[src/rtl/sram_rd_resp_pipe.sv]
// Valid/ready read front end and write pass-through for a 1024x32 byte-masked dual-port SRAM.
// Optional write-before-read bypass for same-cycle same-address traffic: SRAM_RD_SAME_CYCLE_WR_BYPASS_EN.
module sram_rd_resp_pipe #(
  parameter int unsigned ADDR_W = 10,
  parameter int unsigned DATA_W = 32,
  parameter int unsigned MASK_W = DATA_W / 8
) (
  input  logic              clock,
  input  logic              reset,
  input  logic              req_valid,
  output logic              req_ready,
  input  logic [ADDR_W-1:0] req_addr,
  output logic              resp_valid,
  input  logic              resp_ready,
  output logic [DATA_W-1:0] resp_data,
  input  logic              wr_valid,
  input  logic [ADDR_W-1:0] wr_addr,
  input  logic [DATA_W-1:0] wr_data,
  input  logic [MASK_W-1:0] wr_mask,
  output logic              mem_W0_en,
  output logic [ADDR_W-1:0] mem_W0_addr,
  output logic [DATA_W-1:0] mem_W0_data,
  output logic [MASK_W-1:0] mem_W0_mask,
  output logic              mem_R0_en,
  output logic [ADDR_W-1:0] mem_R0_addr,
  input  logic [DATA_W-1:0] mem_R0_data
);

  localparam int unsigned FIFO_DEPTH = 2;
  localparam int unsigned OCC_W      = 2;
  localparam int unsigned CRED_W     = 3;

  logic              fire;
  logic              push;
  logic              pop;
  logic              inflight_q;
  logic [OCC_W-1:0]  occ_q;
  logic [OCC_W-1:0]  occ_d;
  logic              wr_ptr_q;
  logic              rd_ptr_q;
  logic [CRED_W-1:0] credit_used;
  logic [DATA_W-1:0] cap_data;
  logic [DATA_W-1:0] fifo_q [FIFO_DEPTH];

  // Write stream goes straight to the macro.
  assign mem_W0_en   = wr_valid;
  assign mem_W0_addr = wr_addr;
  assign mem_W0_data = wr_data;
  assign mem_W0_mask = wr_mask;

  // Read issue; macro registers the address at the end of the fire cycle.
  assign fire        = req_valid && req_ready;
  assign mem_R0_en   = fire;
  assign mem_R0_addr = req_addr;

  assign push       = inflight_q;
  assign resp_valid = (occ_q != OCC_W'(0));
  assign pop        = resp_valid && resp_ready;
  assign resp_data  = fifo_q[rd_ptr_q];

  // A slot freed by this cycle's pop can be reissued immediately.
  assign credit_used = CRED_W'(occ_q) + CRED_W'(inflight_q) - CRED_W'(pop);
  assign req_ready   = (credit_used < CRED_W'(FIFO_DEPTH));

  assign occ_d = occ_q + OCC_W'(push) - OCC_W'(pop);

`ifdef SRAM_RD_SAME_CYCLE_WR_BYPASS_EN
  logic              byp_hit_q;
  logic [DATA_W-1:0] byp_data_q;
  logic [MASK_W-1:0] byp_mask_q;

  always_ff @(posedge clock) begin
    if (!reset) begin
      byp_hit_q <= 1'b0;
    end else begin
      byp_hit_q <= fire && wr_valid && (wr_addr == req_addr);
    end
  end

  always_ff @(posedge clock) begin
    byp_data_q <= wr_data;
    byp_mask_q <= wr_mask;
  end

  // Overlay enabled bytes of the colliding write onto the macro read data.
  always_comb begin
    cap_data = mem_R0_data;
    for (int b = 0; b < int'(MASK_W); b++) begin
      if (byp_hit_q && byp_mask_q[b]) begin
        cap_data[b*8 +: 8] = byp_data_q[b*8 +: 8];
      end
    end
  end
`else
  assign cap_data = mem_R0_data;
`endif

  // Control state; an in-flight read is dropped by reset.
  always_ff @(posedge clock) begin
    if (!reset) begin
      inflight_q <= 1'b0;
      occ_q      <= '0;
      wr_ptr_q   <= 1'b0;
      rd_ptr_q   <= 1'b0;
    end else begin
      inflight_q <= fire;
      occ_q      <= occ_d;
      if (push) wr_ptr_q <= ~wr_ptr_q;
      if (pop)  rd_ptr_q <= ~rd_ptr_q;
    end
  end

  // Data storage carries no reset.
  always_ff @(posedge clock) begin
    if (push) fifo_q[wr_ptr_q] <= cap_data;
  end

`ifndef SYNTHESIS
  a_credit_bound : assert property (@(posedge clock) disable iff (!reset)
    (CRED_W'(occ_q) + CRED_W'(inflight_q)) <= CRED_W'(FIFO_DEPTH));
`endif

endmodule

[config.mk]
export PLATFORM = asap7
export DESIGN_NAME = sram_rd_resp_pipe
export DESIGN_NICKNAME = d
export VERILOG_FILES = /design/src/rtl/sram_rd_resp_pipe.sv
export SDC_FILE = /design/constraint.sdc
export NUM_CORES = 1
export LEC_CHECK = 0
export ABC_AREA = 1
export CAP_MARGIN = 20
export CORE_AREA = 1 1 10.5 10.7
export CORNER = TC
export CTS_CLUSTER_DIAMETER = 40
export DETAILED_ROUTE_END_ITERATION = 8
export DIE_AREA = 0 0 11.5 11.7
export DONT_BUFFER_PORTS = 1
export MAX_ROUTING_LAYER = M5
export PLACE_DENSITY = 0.74
export SYNTH_ARGS = -nofsm -noshare
export SYNTH_HDL_FRONTEND = slang
export SYNTH_SLANG_ARGS = --single-unit
[constraint.sdc]
# times in ps, capacitances in fF
create_clock -name clock -period 203 [get_ports clock]
set_clock_uncertainty 15 [all_clocks]
set_input_delay 0 -clock clock [delete_from_list [all_inputs] [get_ports clock]]
set_output_delay 0 -clock clock [all_outputs]
set_load 2 [all_outputs]
==> Yosys cells after proc, flatten, opt, wreduce, memory -nomap -nowiden <==
Memories as Yosys holds them, arrays and structs flattened. A register that Yosys moved wholly into a read port is not among the register bits.
Index checks and enable logic that the tools add are counted.
{ "word_totals": {"reg_bits": 5, "wordCells": 19, "in_bits": 93, "romBits": 0, "ramBits": 64, "latchBits": 0, "out_inout_bits": 92, "mem_count": 1} }
{ "mem_list": {"columns": ["memory", "words", "width", "rd", "rd_ports_with_merged_regs", "wr", "line", "rtl"], "rows": [
  ["fifo_q", 2, 32, 1, 1, 1, "43", "logic [DATA_W-1:0] fifo_q [FIFO_DEPTH];"]
]} }
{ "op_classes": {"add_sub_neg": 4, "n_lt_le_gt_ge": 1, "eq_ne": 0, "n_bitwise": 2, "muxes": 4, "mul": 0, "div": 0, "reduce_logical": 3, "shift": 0} }
{ "op_table": {"columns": ["operator", "count"], "rows": [
  ["$mux 1", 4],
  ["$add 2x1->3", 1],
  ["$lt 3x2->1 const B", 1],
  ["$sub 3x1->3", 1],
  ["$add 2x1->2", 1],
  ["$logic_and 1x1->1", 2],
  ["$not 1->1", 2],
  ["$reduce_bool 2->1", 1],
  ["$sub 2x1->2", 1]
]} }

==> Logic depth before layout (Yosys ltp) <==
Gate-level depths: netlist (run 1).
{ "depth": {"ltp_word": 5, "depth_mapped": 6, "mapped_depth_nobuf": 6} }

==> Least setup slack after synthesis (run 1) <==
Ideal clock, no wire load.
{ "synth_timing": {"path_kind": "reg2reg", "from": "register inflight_q", "to": "memory fifo_q[0][10]", "t_arrival_ps": 173.6, "n_path_buf": 1, "stages_incl_launch_ff": 5, "t_required_ps": 168.0, "synth_period_minus_slack_ps": 208.7, "path_slack_ps": -5.7, "path_cell_list": "DFFHQNx1 > INVx2 > BUFx3 > AND3x1 > AO21x1"} }
{ "synth_between": {"elab_chain_len": 2} }
{ "synth_rtl": {"columns": ["item", "line", "rtl"], "rows": [
  ["from (decl)", "36", "logic inflight_q;"],
  ["from (signal assigned)", "106", "inflight_q <= fire;"],
  ["$mux 1", "115", "if (push) fifo_q[wr_ptr_q] <= cap_data;"],
  ["$mux 1 (implied by the code)", "115", null],
  ["to (decl)", "43", null]
]} }
No other way between the ends.

==> Worst setup path after layout (run 1) <==
{ "layout_timing": {"from": "register occ_q[0]", "to": "output port req_ready"} }
{ "layout_between": {"elab_chain_len": 4, "word_cells_on_any_way": 5, "classes_between": "add/sub (2); order compare (1); reduce/logical (2)"} }
{ "layout_rtl": {"columns": ["item", "line", "rtl"], "rows": [
  ["from (decl)", "37", "logic [OCC_W-1:0] occ_q;"],
  ["from (signal assigned)", "102", "occ_q <= '0;"],
  ["from (signal assigned)", "107", "occ_q <= occ_d;"],
  ["branches (longest 2 deep; another with $add 2x1->3)", null, null],
  ["$sub 3x1->3 *", "62", "assign credit_used = CRED_W'(occ_q) + CRED_W'(inflight_q) - CRED_W'(pop);"],
  ["$lt 3x2->1 *", "63", "assign req_ready = (credit_used < CRED_W'(FIFO_DEPTH));"],
  ["to (decl)", "11", "output logic req_ready,"]
]} }
Every way passes the cells marked *.

==> results of run 1 <==
-- sequential cells by signal, indices dropped and copies added (netlist names), named ones only --
name and count:
occ_q 2, fifo_q 64, wr_ptr_q 1, rd_ptr_q 1
inflight_q 1
-- routing by layer --
layer | up-vias | part of all wire (%) | wire, µm
M1 | 1616 | - | -
M2 | 2138 | 31 | 429
M3 | 347 | 50 | 702
M4 | 121 | 13 | 178
M5 | 0 | 6.1 | 85
M6 | 0 | 0 | 0
M7 | - | 0 | 0
-- stage by stage --
stage                     worst slack (ps)  power (mW)  std cells  utilization [%]
final                                -44.5        1.28        670             80.3
after global routing                 -55.6        1.31        670             80.3
after detailed placement              3.70       0.853        410             51.1
after global placement                5.22       0.849        410             51.1
after floorplan                      0.335       0.856        403                -
after CTS                            -42.4        1.19        541             65.8
-- report_power, final --
group,internal [mW],total [mW],switching [mW]
Combinational,0.210,0.377,0.167
Sequential,0.541,0.625,0.0838
Clock,0.138,0.281,0.143
-- logic make-up after synthesis --
family	count (synthesis)
buffers and inverters	120
and+or+nand+nor	110
AOI/OAI and AO/OA	103
DFF	70
-- final timing paths --
check / from / end / slack (ps) / depth (start not counted)
worst max-delay path: occ_q[0] / req_ready / -45 / 5
worst min-delay path: wr_valid / mem_W0_en / -15 / 0
worst min register to register: fifo_q[0][11] / fifo_q[0][11] / 50 / 2
worst max register to register: inflight_q / fifo_q[1][0] / -28 / 6
-- cells in the final DEF (no fill, tap or decap), drive strengths merged --
master  netlist  routed
DFFHQN       70      70
AND3         34      34
NAND2         7       7
NOR2         67      67
AOI21         3       3
BUF          81     277
INV          39      40
NAND3         1       1
OA21          4       4
OR4           1       1
AO21         96      96
-- cell type report --
class / count / area (µm²)
Fill cell: 347 / 17.6
Timing Repair Buffer: 262 / 23.7
Sequential cell: 70 / 20.4
Tap cell: 70 / 2.04
Multi-Input combinational cell: 213 / 22.0
Inverter: 39 / 1.79
Clock buffer: 15 / 1.62
Clock inverter: 1 / 0.0729
-- timing repair --
item	CTS	global route
setup buffers	7	11
endpoints found under the hold margin	128	126
setup endpoints to repair	36	70
gates resized for setup	53	59
hold buffers	102	112
pin swaps	5	6
cloned	6	7
-- cells in the mapped netlist --
master	number	area, µm²
BUFx3	9	0.787
BUFx6f	2	0.292
OR4x1	1	0.102
INVx2	5	0.292
NAND2x1	5	0.437
NOR2x1	65	5.69
NOR2x2	2	0.292
AO21x1	96	8.40
NAND3x1	1	0.160
AND3x1	34	2.97
DFFHQNx1	70	20.4
BUFx12f	2	0.525
NAND2x2	2	0.292
INVx1	34	1.49
BUFx2	68	4.96
AOI21x1	3	0.350
OA21x2	4	0.408
-- critical path, stage by stage, from the launching register on --
cell,delay (ps)
DFFHQNx1,73
INVx2,15
NAND2x1,16
NAND2x1,14
AOI21x1,25
BUFx3,27
==> summary.md, run 1 <==
| Metric | Value |
|---|---|
| Die height | `11.7 µm` |
| Largest family of logic cells by synthesized area | `simple AND/OR/NAND/NOR gates` |
| Die Area | `135 µm²` |
| Antenna cells | `0` |
| M4 Use GR | `4.53%` |
| Syn_area_per_cell | `0.119 µm²` |
| Routed Antenna Nets | `0` |
| Fmax | `4040 MHz` |
| Vias | `4,222` |
| IO Pins | `185` |
| Crit. End Element | `output port` |
| Post-DP HPWL | `579 µm` |
| Clock sinks | `70` |
| CTS tree | `done` |
| Synth Cell Area | `47.9 µm²` |
| First-pass GRT wire length | `1590 µm` |
| Synthesis Warnings | `1` |
| Vias in the first global route | `3,315` |
| Synthesized flop and latch total | `70` |
| Total gr overflow | `0` |
| Initial drt markers | `100` |
| Fin area | `71.7 µm²` |
| GPL Wtd Cong | `0.584` |
| HP Class | `in2out` |
| Failing checks | `hold timing, setup timing` |
| Layout net count | `688` |
| Critical-path maximum fanout | `4` |
| Core area | `89.3 µm²` |
| Adder-cell area share of the yosys netlist | `0%` |
| Startpoint types | `flop` |
| Remaining DRCs | `0` |
| Drt wl/cell | `2.08 µm` |
| Cells after Synth | `403` |
| Slew Viols, Final | `0` |
| Seq/Total Area, Yosys | `42.7%` |
| Share of layout cells above drive strength 1 | `57.8%` |
| Clock buffer count from CTS | `9` |
| Later-pin clock latency in the skew report | `63 ps` |
| CP arrival | `233 ps` |
| Worst Max-Slew Pin Slew | `54.0 ps` |
| Initial Util | `53.6%` |
| Setup TNS | `-1827 ps` |
| Crit path kind | `reg2out` |
| CTS H-tree lvls | `3` |
| M3 Usage GRT | `19.1%` |
| Syn Nets | `496` |
| Final Hold Slack | `-15.0 ps` |
| Final Cycle Share | `122%` |
| Number of library cell types mapped by synthesis | `17` |
| Vias per inst | `6.30` |
| Layout Area Growth over Synthesis | `49.8%` |
| Complex-gate fraction of the synthesized area | `19.1%` |
| Unrepaired setup endpoints after global routing | `true` |
| Data required, critical path | `188 ps` |
| Die X | `11.5 µm` |
| Power per cell area | `17,900 nW/µm²` |
| Simple-Gate Fraction of Synth Area | `20.8%` |
| Final worst setup slack | `-44.5 ps` |
| XOR/XNOR share of the synthesized area | `0%` |
| Outcome | `complete, but fails checks` |
| Max Cap Viol | `0` |
| Port Buf Inserts | `0` |
| Post-DP Area | `45.6 µm²` |
| Static leakage | `71.9 nW` |
| First-pass detailed-route iteration total | `2` |
| Hold Fails Final Rpt | `17` |
| Max VDD drop | `0.00740 V` |
| Fin crit period | `248 ps` |
| # rows | `35` |
| Root buffer cell | `BUFx2` |
| Clock buffer depth | `2` |
| Total track usage | `12.0%` |
| Most heavily used metal layer in global routing | `M3` |
| Slew margin rel. | `83.1%` |
| Clock transition at path regs | `32 ps` |
| Grt M2 use | `18.2%` |
| Total wire length | `1400 µm` |
| Maximum number of pins on one net before global-route repair | `28` |
| Endpoints failing setup | `71` |
Power figures use the tool's default switching activity.
==> inputs of run 2 (changes only) <==
Settings changed: CELL_PAD_IN_SITES_DETAIL_PLACEMENT from default to 0, CELL_PAD_IN_SITES_GLOBAL_PLACEMENT from default to 1, CORE_AREA 1 1 10.5 10.7 to 1 1 12 12.2, DIE_AREA 0 0 11.5 11.7 to 0 0 13 13.2, PLACE_DENSITY 0.74 to default, PLACE_DENSITY_LB_ADDON from default to 0.1.
==> summary.md, run 2 (synthesis gave the netlist of run 1 again) <==
| Metric | Value |
|---|---|
| Die Area | `172 µm² (was 135 µm²)` |
| Reg-to-reg critical path endpoint | `fifo_q[1][22] (was fifo_q[1][0])` |
| CP arrival | `224 ps (was 233 ps)` |
| Max VDD drop | `0.0110 V (was 0.00740 V)` |
| Area of the multi-input gates | `20.4 µm² (was 22.0 µm²)` |
| Fin area | `69.9 µm² (was 71.7 µm²)` |
| Most frequent cells in the layout | `BUFx2 (219), AO21x1 (91), DFFHQNx1 (67) (was BUFx2 (225), AO21x1 (91), DFFHQNx1 (68))` |
| Fillers | `695 (was 347)` |
| Post-Layout Cell Count | `688 (was 670)` |
| CTS H-tree lvls | `3 (unchanged)` |
| Placed insts | `424 (was 410)` |
| Clock sinks | `70 (unchanged)` |
| Routed wl M3 | `575 µm (was 702 µm)` |
| Hold path cells | `0 (unchanged)` |
| Clock buffer depth | `2 (unchanged)` |
| Startpoint types | `flop (unchanged)` |
| Post-DP HPWL | `618 µm (was 579 µm)` |
| Setup TNS | `-1241 ps (was -1827 ps)` |
| Hold Startpoint | `wr_addr[0] (was wr_valid)` |
| Share of layout cells above drive strength 1 | `53.3% (was 57.8%)` |
| First-pass GRT wire length | `1430 µm (was 1590 µm)` |
| Final design utilization | `57.6% (was 80.3%)` |
| Final Cycle Share | `118% (was 122%)` |
| M2 Wirelength | `472 µm (was 429 µm)` |
| Initial drt markers | `35 (was 100)` |
| Drt wl/cell | `1.81 µm (was 2.08 µm)` |
| GPL Wtd Cong | `0.543 (was 0.584)` |
| Clock transition at path regs | `22 ps (was 32 ps)` |
| Data required, critical path | `188 ps (about the same)` |
| Largest regs | `fifo_q: 64 flops, occ_q: 2 flops (unchanged)` |
| Max stage delay cell, worst path | `DFFHQNx1 (unchanged)` |
| CP max stage delay | `68 ps (was 73 ps)` |
| Layout net count | `694 (was 688)` |
| Crit path kind | `reg2out (unchanged)` |
| Layout Area Growth over Synthesis | `46.1% (was 49.8%)` |
| Die X | `13 µm (was 11.5 µm)` |
| Outcome | `complete, but fails checks (unchanged)` |
| Worst path cell trace | `INVx2, NAND2x1, NAND2x1, AOI21x1, BUFx3 (unchanged)` |
| Final worst setup slack | `-35.7 ps (was -44.5 ps)` |
| Slew Viols, Final | `0 (unchanged)` |
| Endpoints failing setup | `81 (was 71)` |
| Max reg flops | `64 (unchanged)` |
| Unrepaired setup endpoints after global routing | `true (unchanged)` |
| Cell family with most CP delay | `flip-flops (unchanged)` |
| Hold endpoint | `mem_W0_addr[0] (was mem_W0_en)` |
| Total gr overflow | `0 (unchanged)` |
| M4 Wirelength | `110 µm (was 178 µm)` |
| Static leakage | `68.1 nW (was 71.9 nW)` |
| Crit path buf inv count | `2 (unchanged)` |
| Fmax | `4190 MHz (was 4040 MHz)` |
| Worst r2r path cells | `6 (unchanged)` |
| Later-pin clock latency in the skew report | `62 ps (was 63 ps)` |
| Post-DP Area | `46.2 µm² (was 45.6 µm²)` |
| HP Class | `in2out (unchanged)` |
| Dpl ws | `-0.666 ps (was 3.70 ps)` |
| Failing checks | `hold timing, setup timing (unchanged)` |
| Power per cell area | `17,600 nW/µm² (was 17,900 nW/µm²)` |
| # rows | `41 (was 35)` |
| Total track usage | `8.58% (was 12.0%)` |
| Most flops, register | `fifo_q (unchanged)` |
| Fin crit period | `239 ps (was 248 ps)` |
| CTS tree | `done (unchanged)` |
| Crit. End Element | `output port (unchanged)` |
| Vias in the first global route | `3,093 (was 3,315)` |
| Initial Util | `39.4% (was 53.6%)` |
| Remaining DRCs | `0 (unchanged)` |
| Die height | `13.2 µm (was 11.7 µm)` |
| Core area | `121 µm² (was 89.3 µm²)` |
| Register-to-register setup slack | `-12 ps (was -28 ps)` |
| Hold Fails Final Rpt | `15 (was 17)` |
| Commonest non-fill, non-tap cell in the layout | `BUFx2 (unchanged)` |
| Vias | `3,973 (was 4,222)` |
| Root buffer cell | `BUFx4 (was BUFx2)` |
| Total wire length | `1240 µm (was 1400 µm)` |
| Vias per inst | `5.77 (was 6.30)` |
| Worst r2r src | `inflight_q (unchanged)` |
| First-pass detailed-route iteration total | `4 (was 2)` |
| Antenna cells | `0 (unchanged)` |
| Most frequent CP cell | `NAND2x1 (unchanged)` |
| Maximum number of pins on one net before global-route repair | `35 (was 28)` |
| Clock buffer count from CTS | `9 (unchanged)` |
| Slew margin rel. | `86.5% (was 83.1%)` |
| Worst Max-Slew Pin Slew | `43.2 ps (was 54.0 ps)` |
| Final Hold Slack | `-15.0 ps (about the same)` |
| Port Buf Inserts | `0 (unchanged)` |
| FF/Latch Area | `20.5 µm² (was 20.4 µm²)` |
| Power, Total | `1.23 mW (was 1.28 mW)` |
| Routed Antenna Nets | `0 (unchanged)` |
| IO Pins | `185 (unchanged)` |
| Critical-path maximum fanout | `3 (was 4)` |
| Max Cap Viol | `0 (unchanged)` |
[run 2: what timing repair did]
action | in CTS | in global routing
endpoints found under the setup margin | 36 | 93
cloned | 0 | 13
hold endpoints to repair | 128 | 127
pin swaps | 5 | 36
gates resized for setup | 9 | 71
hold buffers | 101 | 115
setup buffers | 8 | 11
[run 2: area by class of cell]
| class | instances | area share, % |
|---|---|---|
| inverters | 39 | 2.57 |
| well taps | 82 | 3.42 |
| multi-input cells | 214 | 29.1 |
| repair buffers | 267 | 33.4 |
| flip-flops and latches | 70 | 29.3 |
| clock buffers | 16 | 2.23 |
[run 2: how the worst max path moves through the flow]
| stage | startpoint | endpoint | slack (ps) | cells past startpoint |
|---|---|---|---|---|
| 5_1_grt | occ_q[0] | req_ready | -47 | 5 |
| 3_5_place_dp | wr_ptr_q | fifo_q[0][2] | -0.7 | 4 |
| 2_1_floorplan | inflight_q | fifo_q[0][22] | 0.3 | 4 |
| 3_3_place_gp | wr_ptr_q | fifo_q[0][8] | 2 | 4 |
| 4_1_cts | occ_q[0] | mem_R0_en | -42 | 6 |
| 6_report | occ_q[0] | req_ready | -36 | 5 |
[run 2: per-layer routing]
metal / GRT usage (%) / vias up / part of all wire [%]
M7: - / - / 0
M1: - / 1629 / -
M4: 3.49 / 114 / 8.8
M5: 3.87 / 0 / 6.9
M2: 13.3 / 1999 / 38
M6: - / 0 / 0
M3: 12.1 / 231 / 46
[run 2: where the power goes]
part           internal, mW  switching (mW)
logic                 0.205           0.157
clock network         0.125           0.137
registers             0.543          0.0629
total                 0.873           0.356
==> inputs of run 3 (changes only) <==
Settings changed: CORE_AREA 1 1 12 12.2 to 1 1 11 11.2, DIE_AREA 0 0 13 13.2 to 0 0 12 12.2.
Clock period 203 ps to 290 ps, I/O delays scaled along.
==> summary.md, run 3 (synthesis gave the netlist of run 1 again) <==
| Metric | Value |
|---|---|
| Die Area | `146 µm² (was 172 µm²)` |
| Power, Total | `0.823 mW (was 1.23 mW)` |
| Worst Max-Slew Pin Slew | `131 ps (was 43.2 ps)` |
| Port Buf Inserts | `0 (unchanged)` |
| Core area | `99.3 µm² (was 121 µm²)` |
| Die X | `12 µm (was 13 µm)` |
| Commonest non-fill, non-tap cell in the layout | `BUFx2 (unchanged)` |
| IO Pins | `185 (unchanged)` |
| Max Cap Viol | `0 (unchanged)` |
| Outcome | `complete, but fails checks (unchanged)` |
| Fmax | `3590 MHz` |
| CTS tree | `done (unchanged)` |
| Hold path cells | `5 (was 0)` |
| First-pass detailed-route iteration total | `2 (was 4)` |
| Fin crit period | `279 ps` |
| Critical-path maximum fanout | `42 (was 3)` |
| Layout net count | `643 (was 694)` |
| Hold Fails Final Rpt | `72 (was 15)` |
| CTS H-tree lvls | `3 (unchanged)` |
| Largest regs | `fifo_q: 64 flops, occ_q: 2 flops (unchanged)` |
| Endpoints failing setup | `0 (was 81)` |
| Final Hold Slack | `-25.9 ps (was -15.0 ps)` |
| Total wire length | `921 µm (was 1240 µm)` |
| Most frequent cells in the layout | `BUFx2 (220), AO21x1 (96), DFFHQNx1 (69) (was BUFx2 (219), AO21x1 (91), DFFHQNx1 (67))` |
| Post-DP HPWL | `550 µm (was 618 µm)` |
| HP Class | `in2reg (was in2out)` |
| Hold Startpoint | `req_valid (was wr_addr[0])` |
| Total gr overflow | `0 (unchanged)` |
| Vias per inst | `5.80 (was 5.77)` |
| Reg-to-reg critical path endpoint | `fifo_q[0][30] (was fifo_q[1][22])` |
| Power per cell area | `13,500 nW/µm² (was 17,600 nW/µm²)` |
| Worst r2r src | `inflight_q (unchanged)` |
| Hold endpoint | `inflight_q (was mem_W0_addr[0])` |
| Maximum number of pins on one net before global-route repair | `43 (was 35)` |
| Vias in the first global route | `3,057 (was 3,093)` |
| Share of layout cells above drive strength 1 | `44.4% (was 53.3%)` |
| Clock transition at path regs | `35 ps (was 22 ps)` |
| CP arrival | `264 ps (was 224 ps)` |
| GPL Wtd Cong | `0.541 (was 0.543)` |
| Max reg flops | `64 (unchanged)` |
| Unrepaired setup endpoints after global routing | `false (was true)` |
| Data required, critical path | `275 ps (was 188 ps)` |
| Later-pin clock latency in the skew report | `63 ps (was 62 ps)` |
| Drt wl/cell | `1.47 µm (was 1.81 µm)` |
| Routed Antenna Nets | `0 (unchanged)` |
| Initial drt markers | `77 (was 35)` |
| Die height | `12.2 µm (was 13.2 µm)` |
| Slew margin rel. | `59.1% (was 86.5%)` |
| Antenna cells | `0 (unchanged)` |
| Max VDD drop | `0.00384 V (was 0.0110 V)` |
| Most flops, register | `fifo_q (unchanged)` |
| Initial Util | `48.2% (was 39.4%)` |
| Crit path kind | `reg2out (unchanged)` |
| Total track usage | `9.33% (was 8.58%)` |
| Clock buffer count from CTS | `9 (unchanged)` |
| Register-to-register setup slack | `29 ps (was -12 ps)` |
| Placed insts | `405 (was 424)` |
| Crit. End Element | `output port (unchanged)` |
| Setup TNS | `0 ps (was -1241 ps)` |
| Worst r2r path cells | `6 (unchanged)` |
| Final Cycle Share | `96.1%` |
| Layout Area Growth over Synthesis | `27.1% (was 46.1%)` |
| # rows | `37 (was 41)` |
| Static leakage | `52.0 nW (was 68.1 nW)` |
| Vias | `3,641 (was 3,973)` |
| Clock buffer depth | `2 (unchanged)` |
| Startpoint types | `flop (unchanged)` |
| Failing checks | `hold timing (was hold timing, setup timing)` |
| Remaining DRCs | `0 (unchanged)` |
| Root buffer cell | `BUFx2 (was BUFx4)` |
| Clock sinks | `70 (unchanged)` |
| First-pass GRT wire length | `1370 µm (was 1430 µm)` |
| Post-Layout Cell Count | `628 (was 688)` |
| Slew Viols, Final | `0 (unchanged)` |
==> run 3: worst max-delay path by stage <==
stage | from | end | slack (ps)
CTS | flop | resp_data[27] | 14
detailed placement | inflight_q | fifo_q[0][30] | 68
global placement | inflight_q | fifo_q[0][30] | 69
global route | flop | resp_data[23] | 5
finish | flop | resp_data[19] | 11
floorplan | inflight_q | fifo_q[0][10] | 81
==> run 3: repair_timing <==
item	in CTS	in global routing
hold buffers	103	105
setup buffers	0	0
resized for setup	0	1
endpoints found under the setup margin	0	3
hold endpoints to repair	127	124
==> run 3: power by group <==
group          switching, mW  leakage [nW]  total [mW]  internal (mW)
clock                 0.0943          1.40       0.162         0.0679
combinational          0.104          34.6       0.245          0.142
sequential            0.0367          16.1       0.416          0.379
==> run 3: critical path, cell delays in order (launching register included) <==
cell	delay, ps
DFFHQNx2	63
BUFx4	55
NOR2x1	24
AO21x1	32
==> run 3: metrics by stage <==
step | area [µm²] | util [%] | hold slack (ps) | worst slack (ps)
after global routing | 60.8 | 61.3 | -30.9 | 4.77
after global placement | 44.3 | 44.6 | -15.0 | 69.4
after detailed placement | 44.3 | 44.6 | -15.0 | 68.3
after floorplan | 47.9 | - | -12.4 | 81.3
after CTS | 53.1 | 53.5 | -49.6 | 14.2
final | 60.8 | 61.3 | -25.9 | 11.2
==> run 3: layout make-up <==
class,count,area [µm²]
fillers,561,38.5
flip-flops and latches,70,20.4
multi-input cells,213,19.1
repair buffers,217,16.0
well taps,74,2.16
inverters,39,1.78
clock buffers,15,1.31
==> run 3: routing by layer <==
layer | wire, µm | GRT usage [%]
M3 | 403 | 12.4
M5 | 66 | 4.22
M7 | 0 | -
M4 | 86 | 3.48
M2 | 365 | 15.6
M6 | 0 | -
